<file path="config.mk">
export PLATFORM = ihp-sg13g2
export DESIGN_NAME = sdram_arb
export DESIGN_NICKNAME = d
export VERILOG_FILES = /design/src/rtl/sdram_arb_pkg.sv /design/src/rtl/hold_cnt.sv /design/src/rtl/sdram_arb.sv
export SDC_FILE = /design/constraint.sdc
export NUM_CORES = 1
export LEC_CHECK = 0
export BUFFER_PORTS_ARGS = -buffer_cell sg13g2_buf_2
export CAP_MARGIN = 30
export CELL_PAD_IN_SITES_DETAIL_PLACEMENT = 2
export CELL_PAD_IN_SITES_GLOBAL_PLACEMENT = 2
export CORE_AREA = 20 20 83 86
export CTS_BUF_LIST = sg13g2_buf_4 sg13g2_buf_8
export DETAILED_ROUTE_END_ITERATION = 12
export DIE_AREA = 0 0 103 106
export PLACE_DENSITY_LB_ADDON = 0.2
export SYNTH_ARGS = -nofsm -noshare
export SYNTH_HDL_FRONTEND = slang
export SYNTH_SLANG_ARGS = --single-unit
</file>
<file path="constraint.sdc">
create_clock -name clk_i -period 1 [get_ports clk_i]
set_input_delay 0.15 -clock clk_i [delete_from_list [all_inputs] [get_ports clk_i]]
set_output_delay 0.15 -clock clk_i [all_outputs]
set_load 0.02 [all_outputs]
</file>
<file path="src/rtl/sdram_arb_pkg.sv">
// Shared definitions for the SDRAM bus arbiter: FSM state encoding and owner codes.
package sdram_arb_pkg;

  typedef enum logic [2:0] {
    ST_IDLE     = 3'd0,
    ST_RFC_GNT  = 3'd1,
    ST_RFC_WAIT = 3'd2,
    ST_OWN0     = 3'd3,
    ST_OWN1     = 3'd4
  } state_e;

  localparam logic [1:0] SEL_NONE = 2'd0;
  localparam logic [1:0] SEL_C0   = 2'd1;
  localparam logic [1:0] SEL_C1   = 2'd2;
  localparam logic [1:0] SEL_RFC  = 2'd3;

  function automatic logic [1:0] sel_of(input state_e s);
    case (s)
      ST_RFC_GNT, ST_RFC_WAIT: return SEL_RFC;
      ST_OWN0:                 return SEL_C0;
      ST_OWN1:                 return SEL_C1;
      default:                 return SEL_NONE;
    endcase
  endfunction

endpackage

</file>
<file path="src/rtl/hold_cnt.sv">
// Saturating ownership hold counter; o_at_max looks at the value the counter takes after this cycle.
module hold_cnt #(
  parameter int HOLD_MAX = 64,
  parameter int CNT_BITS = 7
) (
  input  logic clk_i,
  input  logic rst_i,
  input  logic i_clear,
  input  logic i_en,
  output logic o_at_max
);

  localparam logic [CNT_BITS-1:0] MAX_VAL = CNT_BITS'(HOLD_MAX);

  logic [CNT_BITS-1:0] r_cnt;
  logic [CNT_BITS-1:0] w_cnt_nxt;
  logic                w_sat;

  assign w_sat = (r_cnt >= MAX_VAL);

  // NOTE: every always_comb output gets a default first so no path leaves it unassigned (no latch).
  always_comb begin
    w_cnt_nxt = r_cnt;
    if (i_clear)
      w_cnt_nxt = '0;
    else if (i_en && !w_sat)
      w_cnt_nxt = r_cnt + CNT_BITS'(1);
  end

  // NOTE: sequential state uses non-blocking assignments so all flops update together at the edge.
  always_ff @(posedge clk_i) begin
    if (!rst_i)
      r_cnt <= '0;
    else
      r_cnt <= w_cnt_nxt;
  end

  assign o_at_max = (w_cnt_nxt >= MAX_VAL);

endmodule

</file>
<file path="src/rtl/sdram_arb.sv">
// SDRAM bus arbiter: refresh first, then two clients, with a yield request after a long hold.
// Define ARB_RR_EN to alternate client ties; otherwise client 0 always wins ties.
module sdram_arb
  import sdram_arb_pkg::*;
#(
  parameter int HOLD_MAX = 64,
  parameter int CNT_BITS = 7
) (
  input  logic       clk_i,
  input  logic       rst_i,
  input  logic       rfc_req_i,
  output logic       rfc_gnt_o,
  input  logic       rfc_busy_i,
  input  logic       c0_req_i,
  output logic       c0_gnt_o,
  input  logic       c1_req_i,
  output logic       c1_gnt_o,
  output logic       yield_o,
  output logic [1:0] sel_o
);

  state_e     r_state;
  state_e     w_next;
  logic       w_tie_c1;
  logic       w_in_own;
  logic       w_enter_own;
  logic       w_stay_own;
  logic       w_at_max;
  logic       r_rfc_gnt;
  logic       r_c0_gnt;
  logic       r_c1_gnt;
  logic       r_yield;
  logic [1:0] r_sel;

  always_comb begin
    w_next = r_state;
    case (r_state)
      ST_IDLE: begin
        if (rfc_req_i)                w_next = ST_RFC_GNT;
        else if (c0_req_i && c1_req_i) w_next = w_tie_c1 ? ST_OWN1 : ST_OWN0;
        else if (c0_req_i)            w_next = ST_OWN0;
        else if (c1_req_i)            w_next = ST_OWN1;
      end
      ST_RFC_GNT:  w_next = ST_RFC_WAIT;
      ST_RFC_WAIT: if (!rfc_busy_i) w_next = ST_IDLE;
      ST_OWN0:     if (!c0_req_i)   w_next = ST_IDLE;
      ST_OWN1:     if (!c1_req_i)   w_next = ST_IDLE;
      default:     w_next = ST_IDLE;
    endcase
  end

  assign w_in_own    = (r_state == ST_OWN0) || (r_state == ST_OWN1);
  assign w_enter_own = (r_state == ST_IDLE) && ((w_next == ST_OWN0) || (w_next == ST_OWN1));
  assign w_stay_own  = w_in_own && (w_next == r_state);

`ifdef ARB_RR_EN
  // Records which client won last; a tie goes to the other one.
  logic r_last_c1;

  always_ff @(posedge clk_i) begin
    if (!rst_i)
      r_last_c1 <= 1'b1;
    else if (w_enter_own)
      r_last_c1 <= (w_next == ST_OWN1);
  end

  assign w_tie_c1 = !r_last_c1;
`else
  assign w_tie_c1 = 1'b0;
`endif

  hold_cnt #(
    .HOLD_MAX (HOLD_MAX),
    .CNT_BITS (CNT_BITS)
  ) u_hold_cnt (
    .clk_i    (clk_i),
    .rst_i    (rst_i),
    .i_clear  (w_enter_own),
    .i_en     (w_in_own),
    .o_at_max (w_at_max)
  );

  // Outputs are decoded from the next state so each register matches the state it accompanies.
  always_ff @(posedge clk_i) begin
    if (!rst_i) begin
      r_state   <= ST_IDLE;
      r_rfc_gnt <= 1'b0;
      r_c0_gnt  <= 1'b0;
      r_c1_gnt  <= 1'b0;
      r_yield   <= 1'b0;
      r_sel     <= SEL_NONE;
    end else begin
      r_state   <= w_next;
      r_rfc_gnt <= (w_next == ST_RFC_GNT);
      r_c0_gnt  <= (w_next == ST_OWN0);
      r_c1_gnt  <= (w_next == ST_OWN1);
      r_yield   <= w_stay_own && rfc_req_i && w_at_max;
      r_sel     <= sel_of(w_next);
    end
  end

  assign rfc_gnt_o = r_rfc_gnt;
  assign c0_gnt_o  = r_c0_gnt;
  assign c1_gnt_o  = r_c1_gnt;
  assign yield_o   = r_yield;
  assign sel_o     = r_sel;

endmodule

</file>
# After elaboration in Yosys (flattened, before gate mapping)
# Cells that the tools add are included.
# Widths: inputs -> output; s select.
[classes] eq_ne=9 reduce_logical=11 order_cmp=2 mux=11 n_addsub=1
[op_table] cell="$mux 3" count=7
[op_table] cell="$pmux 3 s5" count=1
[op_table] cell="$ge 7x7->1 const B" count=2
[op_table] cell="$mux 7" count=2
[op_table] cell="$eq 3x2->1 const B" count=4
[op_table] cell="$add 7x1->7 const B" count=1
[op_table] cell="$eq 3x1->1 const B" count=2
[op_table] cell="$eq 3x3->1 const B" count=2
[op_table] cell="$logic_and 1x1->1" count=6
[op_table] cell="$pmux 2 s3" count=1
[op_table] cell="$eq 3x3->1" count=1
[op_table] cell="$logic_not 3->1" count=1
[op_table] cell="$logic_or 1x1->1" count=2
[op_table] cell="$reduce_or 2->1" count=1
[op_table] cell="$logic_not 1->1" count=1
[word_totals] out_inout_bits=6 inputBits=6 word_cells=41 regBits=16

# Logic depth before layout (Yosys ltp)
# Gate-level depths: netlist (run 1).
[depth] word_depth=11 mapped_depth=6 depth_no_buf=4

# Hierarchy
# From an unflattened synthesis (run 1), not the netlist that was laid out.
[hier_totals] hier_cells=84 hier_area_um2=1386.2
[by_module_without_submodules] module="sdram_arb" seq_area_each_um2=391.9 area_per_inst_um2=733.0 cells_each=46 instances=1
[by_module_without_submodules] module="hold_cnt" seq_area_each_um2=342.9 area_per_inst_um2=653.2 cells_each=38 instances=1

# Least setup slack after synthesis (run 1)
# No wires, ideal clock.
[synth_path] kind="register to register" start="register r_state[2]" end="register u_hold_cnt.r_cnt[4]" setup_slack_ns=0.080 arrival_time_ns=0.791 synth_period_minus_slack_ns=0.920 setup_time_ns=0.129 path_stages_with_launch=6 required_time_ns=0.871 path_buffers=1 path_cell_list="dfrbpq_1 -> nor2b_1 -> a22oi_1 -> buf_4 -> or3_1 -> a21oi_1"
[synth_via] elab_chain_len=9 word_cells_on_any_way=21 classes_between="eq/ne: 6; mux: 10; reduce/logical: 5"
[synth_lines] item="start, declared" line_no="sdram_arb.sv:22" rtl="state_e r_state;"
[synth_lines] item="start signal, assigned" line_no="sdram_arb.sv:93" rtl="r_state <= w_next;"
[synth_lines] item="$mux 3" line_no="sdram_arb.sv:42" rtl="else if (c1_req_i) w_next = ST_OWN1;"
[synth_lines] item="$mux 3" line_no="sdram_arb.sv:41" rtl="else if (c0_req_i) w_next = ST_OWN0;"
[synth_lines] item="$mux 3" line_no="sdram_arb.sv:40" rtl="else if (c0_req_i && c1_req_i) w_next = w_tie_c1 ? ST_OWN1 : ST_OWN0;"
[synth_lines] item="$mux 3" line_no="sdram_arb.sv:39" rtl="if (rfc_req_i) w_next = ST_RFC_GNT;"
[synth_lines] item="$pmux 3 s5" line_no="sdram_arb.sv:37" rtl="case (r_state)"
[synth_lines] item="$eq 3x2->1 / $eq 3x3->1 (equally long branches)" line_no="sdram_arb.sv:53" rtl="assign w_enter_own = (r_state == ST_IDLE) && ((w_next == ST_OWN0) || (w_next == ST_OWN1));"
[synth_lines] item="$logic_or 1x1->1" line_no="sdram_arb.sv:53"
[synth_lines] item="$logic_and 1x1->1" line_no="sdram_arb.sv:53"
[synth_lines] item="$mux 7 (*)" line_no="hold_cnt.sv:24" rtl="if (i_clear)"
[synth_lines] item="end signal, assigned" line_no="hold_cnt.sv:35" rtl="r_cnt <= w_cnt_nxt;"
[synth_lines] item="end, declared" line_no="hold_cnt.sv:15" rtl="logic [CNT_BITS-1:0] r_cnt;"
# Every way passes the cells marked *; elsewhere a longest branch is shown, timed or not.
# A chain may end at the register's enable or synchronous reset.

# Final worst setup path (run 1)
[layout_path] start="register r_state[2]" end="register u_hold_cnt.r_cnt[2]"
# The elaborated chain is that of the path after synthesis.

==> results.yml, run 1 <==
layout:
  finalNonFillerCells: 134
  final_nets: 141
  fin_util: 0.485
  fillerInstances: 264
  antenna_cells: 0
  drive_above_1_share: 0.209
  area_delta_synth_final_pct: 26.6
route:
  drt-total-wl_mm: 2.93
  wl_metal4_um: 14
  drc: 0
  vias: 743
  viasPerCell: 5.54
  routed-wl-metal3_mm: 1.36
  antenna_left: 0
  routedWlPerCell_um: 21.9
  drt_first_pass_iters: 4
  wl_metal2_mm: 1.56
  drt_iter0_drc: 26
global_routing:
  grt_pass1_vias: 823
  track_usage: 0.0398
  antenna_found_initial: 0
  gr-total-overflow: 0
  grt_pass1_wl_mm: 4.72
  grt_max_degree: 8
critical_path:
  path_cells: "nor2b_2 -> a22oi_1 -> buf_1 -> or3_2 -> a21oi_1"
  slowest_delay_ns: 0.22
  end_kind: "register"
  critical_path_arrival_ns: 1.04
  crit_path_max_fanout: 7
  cp-start-kind: "register"
  path_buf_inv: 1
  crit_type: "reg -> reg"
  crit_slowest_cell: "dfrbpq_2"
  cp.required_ns: 1.06
  cp_top_family: "simple AND/OR/NAND/NOR gates"
power:
  ir_drop_mv: 5.94
  leakagePower_nw: 124
  powerDensity_mw_per_mm2: 742
cts:
  htreeDepth: 2
  insertion_delay_ns: 0.18
  cts_sinks: 15
  cts_buffer_depth: 2
  postCtsHoldBufs: 0
  cts_tree: "built"
  cts-root-buf: "buf_4"
  clk_pin_slew_ns: 0.04
  numCtsBuffers: 5
floorplanning:
  die_area_sq_mm: 0.0109
  initial_utilization: 0.383
  fp.dieW_um: 103
  rows: 16
  num_io_pins: 12
  die-height_um: 106
  n_tap_cell: 0
  core-area_sq_mm: 0.00377
timing:
  fin_setup_tns_ns: 0
  setup_ws_ns: 0.0195
  tightest_slew_ns: 0.231
  finalCritPeriodShare: 0.980
  fin_skew_ns: 0.00499
  setup_viol: 0
  finalHoldViolations: 0
  relSlewSlack: 0.908
  period_needed_ns: 0.980
  timing.fmax_mhz: 1020
  drv_slew: 0
  rsz0062_at_grt: "true"
  drv_fanout: 0
synthesis:
  postSynthAreaPerCell_sq_um: 16.8
  syn_inst: 86
  netlist_area_sq_mm: 0.00144
  yosys_warnings: 1
  seq_area_frac_synth: 0.509
  ys_ff_latch: 15
  synth-main-ff-cell: "dfrbpq_1"
  synth.distinct_cells: 26
min_path:
  hold_path_class: "in -> reg"
flow_run:
  cap_violations: 0
placement:
  port-buffer-count: 11
  dp_hpwl_mm: 2.31
  dpl.cell_count: 122
  pre_cts_ws_ns: -0.0188
  gp_congestion: 0.503
status:
  status: "complete, no violations"
-- final cells by class --
type                       count  area, sq um  area share
multi-input combinational     63          628       0.343
clock buffer                   5         72.6      0.0397
sequential                    15          740       0.405
clock inverter                 1         5.44     0.00298
tie                           15          109      0.0595
inverter                       4         21.8      0.0119
timing repair buffer          31          252       0.138
-- metal layers --
layer	GRT usage	share of wire	vias up
Metal4	0	0.0048	0
Metal3	0.0665	0.46	4
Metal1	-	-	397
Metal5	0	0	-
Metal2	0.0970	0.53	342
-- registers in the layout, indices dropped and copies added, names as in the netlist --
register,flops
yield_o,1
rfc_gnt_o,1
r_state,3
c0_gnt_o,1
u_hold_cnt.r_cnt,7
sel_o,2
-- path summary, 6_finish.rpt --
kind	startpoint	end	slack [ns]	depth (start not counted)
worst max-delay path	r_state[2]	u_hold_cnt.r_cnt[2]	0.02	5
worst min-delay path	rst_i	r_state[1]	0.15	2
worst max register to register	r_state[2]	u_hold_cnt.r_cnt[2]	0.02	5
worst min register to register	u_hold_cnt.r_cnt[5]	u_hold_cnt.r_cnt[5]	0.33	2
-- placed cells by master, fill, tap and decap left out, drive strengths merged --
master | synthesis | final
o21ai | 9 | 9
or2 | 1 | 1
nand3 | 1 | 1
xnor2 | 1 | 1
nand2 | 6 | 6
nor2b | 5 | 5
a21oi | 9 | 9
dfrbpq | 15 | 15
nor2 | 6 | 6
nand3b | 1 | 1
a22oi | 4 | 4
mux2 | 1 | 1
tiehi | 1 | 15
buf | 3 | 36
or3 | 5 | 5
nand2b | 2 | 2
nor3 | 1 | 1
nand4 | 1 | 1
and4 | 1 | 1
and2 | 5 | 5
and3 | 2 | 2
inv | 4 | 5
nor4 | 2 | 2
-- what timing repair did --
| action | in CTS | in global routing |
|---|---|---|
| pin swaps | 1 | 2 |
| gates resized for setup | 1 | 7 |
| endpoints found under the setup margin | 4 | 12 |
| setup buffers | 2 | 4 |
-- Yosys cell counts (2+ instances only) --
master     n  share of area
dfrbpq_1  15           0.51
a21oi_1    9          0.057
o21ai_1    9          0.057
nand2_1    6          0.030
and2_1     5          0.031
nor2_1     5          0.025
nor2b_1    5          0.031
a22oi_1    4          0.030
inv_1      4          0.015
or3_1      4          0.035
and3_1     2          0.018
buf_8      2          0.033
nand2b_1   2          0.013
nor4_1     2          0.015
-- worst register-to-register path, stage by stage (launching register included) --
cell and delay (ns):
dfrbpq_2 0.22, nor2b_2 0.12, a22oi_1 0.15, buf_1 0.11, or3_2 0.18, a21oi_1 0.08
-- cells by family (layout without fill, tap and decap cells) --
kind of cell | count (synthesis) | count (layout) | synth area share
compound gates | 22 | 22 | 0.143
xor+xnor | 1 | 1 | 0.0101
buf+inv | 7 | 41 | 0.0578
flops | 15 | 15 | 0.509
mux | 1 | 1 | 0.0138
other cells | 1 | 15 | 0.00503
simple gates | 39 | 39 | 0.261
-- metrics by stage --
step / hold slack, ns / cell area (sq um) / power (W)
6_report: 0.149 / 1830 / 0.00136
5_1_grt: 0.145 / 1830 / 0.00141
4_1_cts: 0.147 / 1780 / 0.00136
3_5_place_dp: 0.320 / 1690 / 0.00103
3_3_place_gp: 0.311 / 1690 / 0.00102
2_1_floorplan: 0.237 / 1550 / 0.000980
-- power breakdown --
group          internal [W]  total (W)  switching (W)
clock network      0.000186   0.000324       0.000138
logic             0.0000717   0.000170      0.0000985
registers          0.000852   0.000863      0.0000108
Note: power is estimated with default switching activity, not from simulation.
==> run 2: changes to the inputs <==
==> constraint.sdc (replaced) <==
create_clock -name clk_i -period 0.97 [get_ports clk_i]
set_input_delay 0.1455 -clock clk_i [delete_from_list [all_inputs] [get_ports clk_i]]
set_output_delay 0.1455 -clock clk_i [all_outputs]
set_load 0.05 [all_outputs]
==> results.yml, run 2 (synthesis gave the netlist of run 1 again) <==
min_path:
  hold_path_class: "in -> reg"
placement:
  pre_cts_ws_ns: 0.0139
  port-buffer-count: 11
  gp_congestion: 0.512
  dpl.cell_count: 121
  dp_hpwl_mm: 2.20
cts:
  cts_buffer_depth: 2
  cts-root-buf: "buf_4"
  cts_tree: "built"
  cts_sinks: 15
  htreeDepth: 2
  insertion_delay_ns: 0.19
  clk_pin_slew_ns: 0.04
  numCtsBuffers: 5
  postCtsHoldBufs: 0
timing:
  setup_viol: 0
  relSlewSlack: 0.934
  hold_ws_ns: 0.145
  timing.fmax_mhz: 1090
  drv_slew: 0
  period_needed_ns: 0.916
  fin_skew_ns: 0.00456
  fin_setup_tns_ns: 0
  rsz0062_at_grt: "true"
  drv_fanout: 0
  finalCritPeriodShare: 0.944
  tightest_slew_ns: 0.165
  finalHoldViolations: 0
  setup_ws_ns: 0.0542
route:
  drc: 0
  antenna_left: 0
  vias: 718
  drt-total-wl_mm: 2.86
  viasPerCell: 5.40
  routedWlPerCell_um: 21.5
  routed-wl-metal3_mm: 1.33
  wl_metal2_mm: 1.53
  wl_metal4_um: 0
  drt_first_pass_iters: 4
  drt_iter0_drc: 37
critical_path:
  critical_path_arrival_ns: 0.95
  crit_type: "reg -> reg"
  crit_path_max_fanout: 7
  cp.required_ns: 1.01
  cp-start-kind: "register"
  end_kind: "register"
layout:
  largest_register_ffs: 7
  fillerInstances: 259
  drive_above_1_share: 0.248
  seqCellArea_sq_um: 742
  multiInputGateArea_sq_um: 639
  finalNonFillerCells: 133
  final_cell_mix: "buf_2 (16), tiehi (15), dfrbpq_1 (11), buf_1 (11), o21ai_1 (9)"
  final_nets: 138
  antenna_cells: 0
  layout_commonest_cell: "buf_2"
  top_register: "u_hold_cnt.r_cnt"
  area_delta_synth_final_pct: 27.4
floorplanning:
  initial_utilization: 0.383
  die-height_um: 106
  rows: 16
  core-area_sq_mm: 0.00377
  die_area_sq_mm: 0.0109
  num_io_pins: 12
  n_tap_cell: 0
  fp.dieW_um: 103
status:
  status: "complete, no violations"
global_routing:
  grt_max_degree: 8
  track_usage: 0.0399
  grt_pass1_wl_mm: 4.61
  grt_pass1_vias: 821
  antenna_found_initial: 0
  gr-total-overflow: 0
power:
  powerDensity_mw_per_mm2: 784
  power_w: 0.00144
  ir_drop_mv: 7.60
  leakagePower_nw: 124
flow_run:
  cap_violations: 0
run 2: changes by cell type in the layout (fill, tap and decap cells not counted), sizes merged:
cell	change
buf	-3
inv	+2
run 2: critical path, cell delays in order, from the launching register on:
cell and delay (ns):
dfrbpq_2 0.20, buf_2 0.11, inv_1 0.08, mux2_2 0.15
a21oi_1 0.08, nor4_1 0.14
run 2: worst paths after layout:
check	startpoint	end	slack (ns)	cells after the start
worst max-delay path	r_state[2]	yield_o	0.05	5
worst min-delay path	rst_i	r_state[1]	0.15	2
worst max register to register	r_state[2]	yield_o	0.05	5
worst min register to register	u_hold_cnt.r_cnt[5]	u_hold_cnt.r_cnt[5]	0.33	2
run 2: area by class of cell:
| type | instances | area share |
|---|---|---|
| Clock buffer | 5 | 0.0394 |
| Clock inverter | 3 | 0.00888 |
| Inverter | 4 | 0.0118 |
| Sequential cell | 15 | 0.403 |
| Tie cell | 15 | 0.0592 |
| Timing Repair Buffer | 28 | 0.130 |
| Multi-Input combinational cell | 63 | 0.347 |
run 2: per-stage QoR:
step                      area [sq um]   util
after floorplan                   1550      -
after global placement            1680  0.446
after detailed placement          1680  0.446
after CTS                         1780  0.472
after global routing              1840  0.488
final                             1840  0.488
run 2: what timing repair did:
action / in CTS / in global routing
gates resized for setup: 1 / 11
endpoints found under the setup margin: 1 / 11
setup buffers: 1 / 3
pin swaps: 1 / 7
run 2: layer usage:
layer	global-route usage	up-vias	share of wire
Metal5	0	-	0
Metal4	0	0	0
Metal3	0.0652	0	0.47
Metal2	0.0993	331	0.53
Metal1	-	387	-
run 2: power by group:
part	internal [W]	total [W]	switching, W
Combinational	0.0000763	0.000197	0.000121
Sequential	0.000878	0.000888	0.0000100
Clock	0.000198	0.000357	0.000158
==> run 3: changes to the inputs <==
Clock period 0.97 ns to 1.1 ns, I/O delays scaled along.
==> results.yml, run 3 (synthesis gave the netlist of run 1 again) <==
power:
  clkPwrFrac: 0.239
  power.internal_w: 0.00100
  leakagePower_nw: 127
  combPwrFrac: 0.131
  ir_drop_mv: 6.92
  powerDensity_mw_per_mm2: 709
  switching_share: 0.195
  pwr-share-seq: 0.630
  power_w: 0.00124
  p_sw_w: 0.000242
critical_path:
  cp-start-kind: "register"
  slowest_delay_ns: 0.23
  crit_type: "reg -> reg"
  crit_path_max_fanout: 5
  critical_path_arrival_ns: 1.08
  crit_slowest_cell: "dfrbpq_1"
  path_buf_inv: 2
  cp_top_family: "compound AO/OA/AOI/OAI gates"
  path_cells: "and2_1 -> a22oi_1 -> buf_2 -> buf_1 -> o21ai_1 -> a21oi_1"
  cp.required_ns: 1.16
  end_kind: "register"
route:
  drc: 0
  drt_first_pass_iters: 4
  drt-total-wl_mm: 3.02
  viasPerCell: 5.50
  antenna_left: 0
  routedWlPerCell_um: 24.0
  drt_iter0_drc: 35
  vias: 693
global_routing:
  track_usage: 0.0423
  gr-total-overflow: 0
  grt_pass1_vias: 772
  grt_pass1_wl_mm: 4.78
  grt_max_degree: 8
  antenna_found_initial: 0
layout:
  final_cell_mix: "dfrbpq_1 (15), tiehi (15), buf_2 (14)"
  seqCellArea_sq_um: 735
  drive_above_1_share: 0.175
  antenna_cells: 0
  area_delta_synth_final_pct: 21.5
  fillerInstances: 266
  largest_register_ffs: 7
  multiInputGateArea_sq_um: 619
  final_nets: 133
  finalNonFillerCells: 126
  top_register: "u_hold_cnt.r_cnt"
  fin_util: 0.465
cts:
  numCtsBuffers: 5
  clk_pin_slew_ns: 0.04
  cts_sinks: 15
  insertion_delay_ns: 0.18
  cts_buffer_depth: 2
  cts-root-buf: "buf_4"
  cts_tree: "built"
  htreeDepth: 2
placement:
  dp_hpwl_mm: 2.43
  dpl.cell_count: 118
  gp_congestion: 0.497
  port-buffer-count: 11
timing:
  finalHoldViolations: 0
  rsz0062_at_grt: "false"
  fin_setup_tns_ns: 0
  relSlewSlack: 0.938
  timing.fmax_mhz: 975
  drv_fanout: 0
  finalCritPeriodShare: 0.932
  tightest_slew_ns: 0.156
  setup_viol: 0
  drv_slew: 0
  period_needed_ns: 1.03
  hold_ws_ns: 0.166
  fin_skew_ns: 0.00299
floorplanning:
  fp.dieW_um: 103
  num_io_pins: 12
  die-height_um: 106
  rows: 16
  n_tap_cell: 0
  core-area_sq_mm: 0.00377
  initial_utilization: 0.383
  die_area_sq_mm: 0.0109
flow_run:
  cap_violations: 0
min_path:
  hold_path_class: "in -> reg"
status:
  status: "complete, no violations"
[run 3: power by group through the flow]
stage / Sequential, W / Clock [W] / Combinational [W]
2_1_floorplan: 0.000816 / 0 / 0.0000940
3_3_place_gp: 0.000789 / 0 / 0.000156
3_5_place_dp: 0.000791 / 0 / 0.000161
4_1_cts: 0.000783 / 0.000305 / 0.000162
5_1_grt: 0.000785 / 0.000336 / 0.000180
6_report: 0.000783 / 0.000297 / 0.000163
[run 3: cell type report]
| cell class | instances | share of cell area |
|---|---|---|
| Clock buffer | 5 | 0.0414 |
| Tie cell | 15 | 0.0620 |
| Sequential cell | 15 | 0.419 |
| Clock inverter | 1 | 0.00310 |
| Inverter | 4 | 0.0124 |
| Timing Repair Buffer | 23 | 0.110 |
| Multi-Input combinational cell | 63 | 0.353 |
[run 3: path summary, 6_finish.rpt]
check | from | to | slack, ns | depth (start not counted)
worst min-delay path | rst_i | r_state[1] | 0.17 | 2
worst min register to register | u_hold_cnt.r_cnt[5] | u_hold_cnt.r_cnt[5] | 0.32 | 2
worst max register to register | r_state[0] | u_hold_cnt.r_cnt[1] | 0.07 | 6
worst max-delay path | r_state[0] | u_hold_cnt.r_cnt[1] | 0.07 | 6
[run 3: repair_timing]
item	CTS	global route
setup endpoints to repair	0	6
gates resized for setup	0	1
setup buffers	0	2
hold buffers	0	0
endpoints found under the hold margin	0	0
[run 3: metrics by stage]
stage	cell area (sq um)	setup slack (ns)
after detailed placement	1660	0.0350
after CTS	1740	0.0110
final	1750	0.0746
after global routing	1750	0.0108
after global placement	1660	0.109
after floorplan	1550	0.0724
[run 3: worst register-to-register path, stage by stage, from the launching register on]
cell and delay (ns):
dfrbpq_1 0.23, and2_1 0.13, a22oi_1 0.12, buf_2 0.13, buf_1 0.09, o21ai_1 0.12, a21oi_1 0.09
[run 3: layer usage]
metal | track usage | vias to the layer above | share of wire | wire [um]
Metal1 | - | 379 | - | -
Metal2 | 0.113 | 310 | 0.57 | 1720
Metal3 | 0.0639 | 4 | 0.43 | 1290
Metal4 | 0 | 0 | 0.0033 | 10
Metal5 | 0 | - | 0 | 0
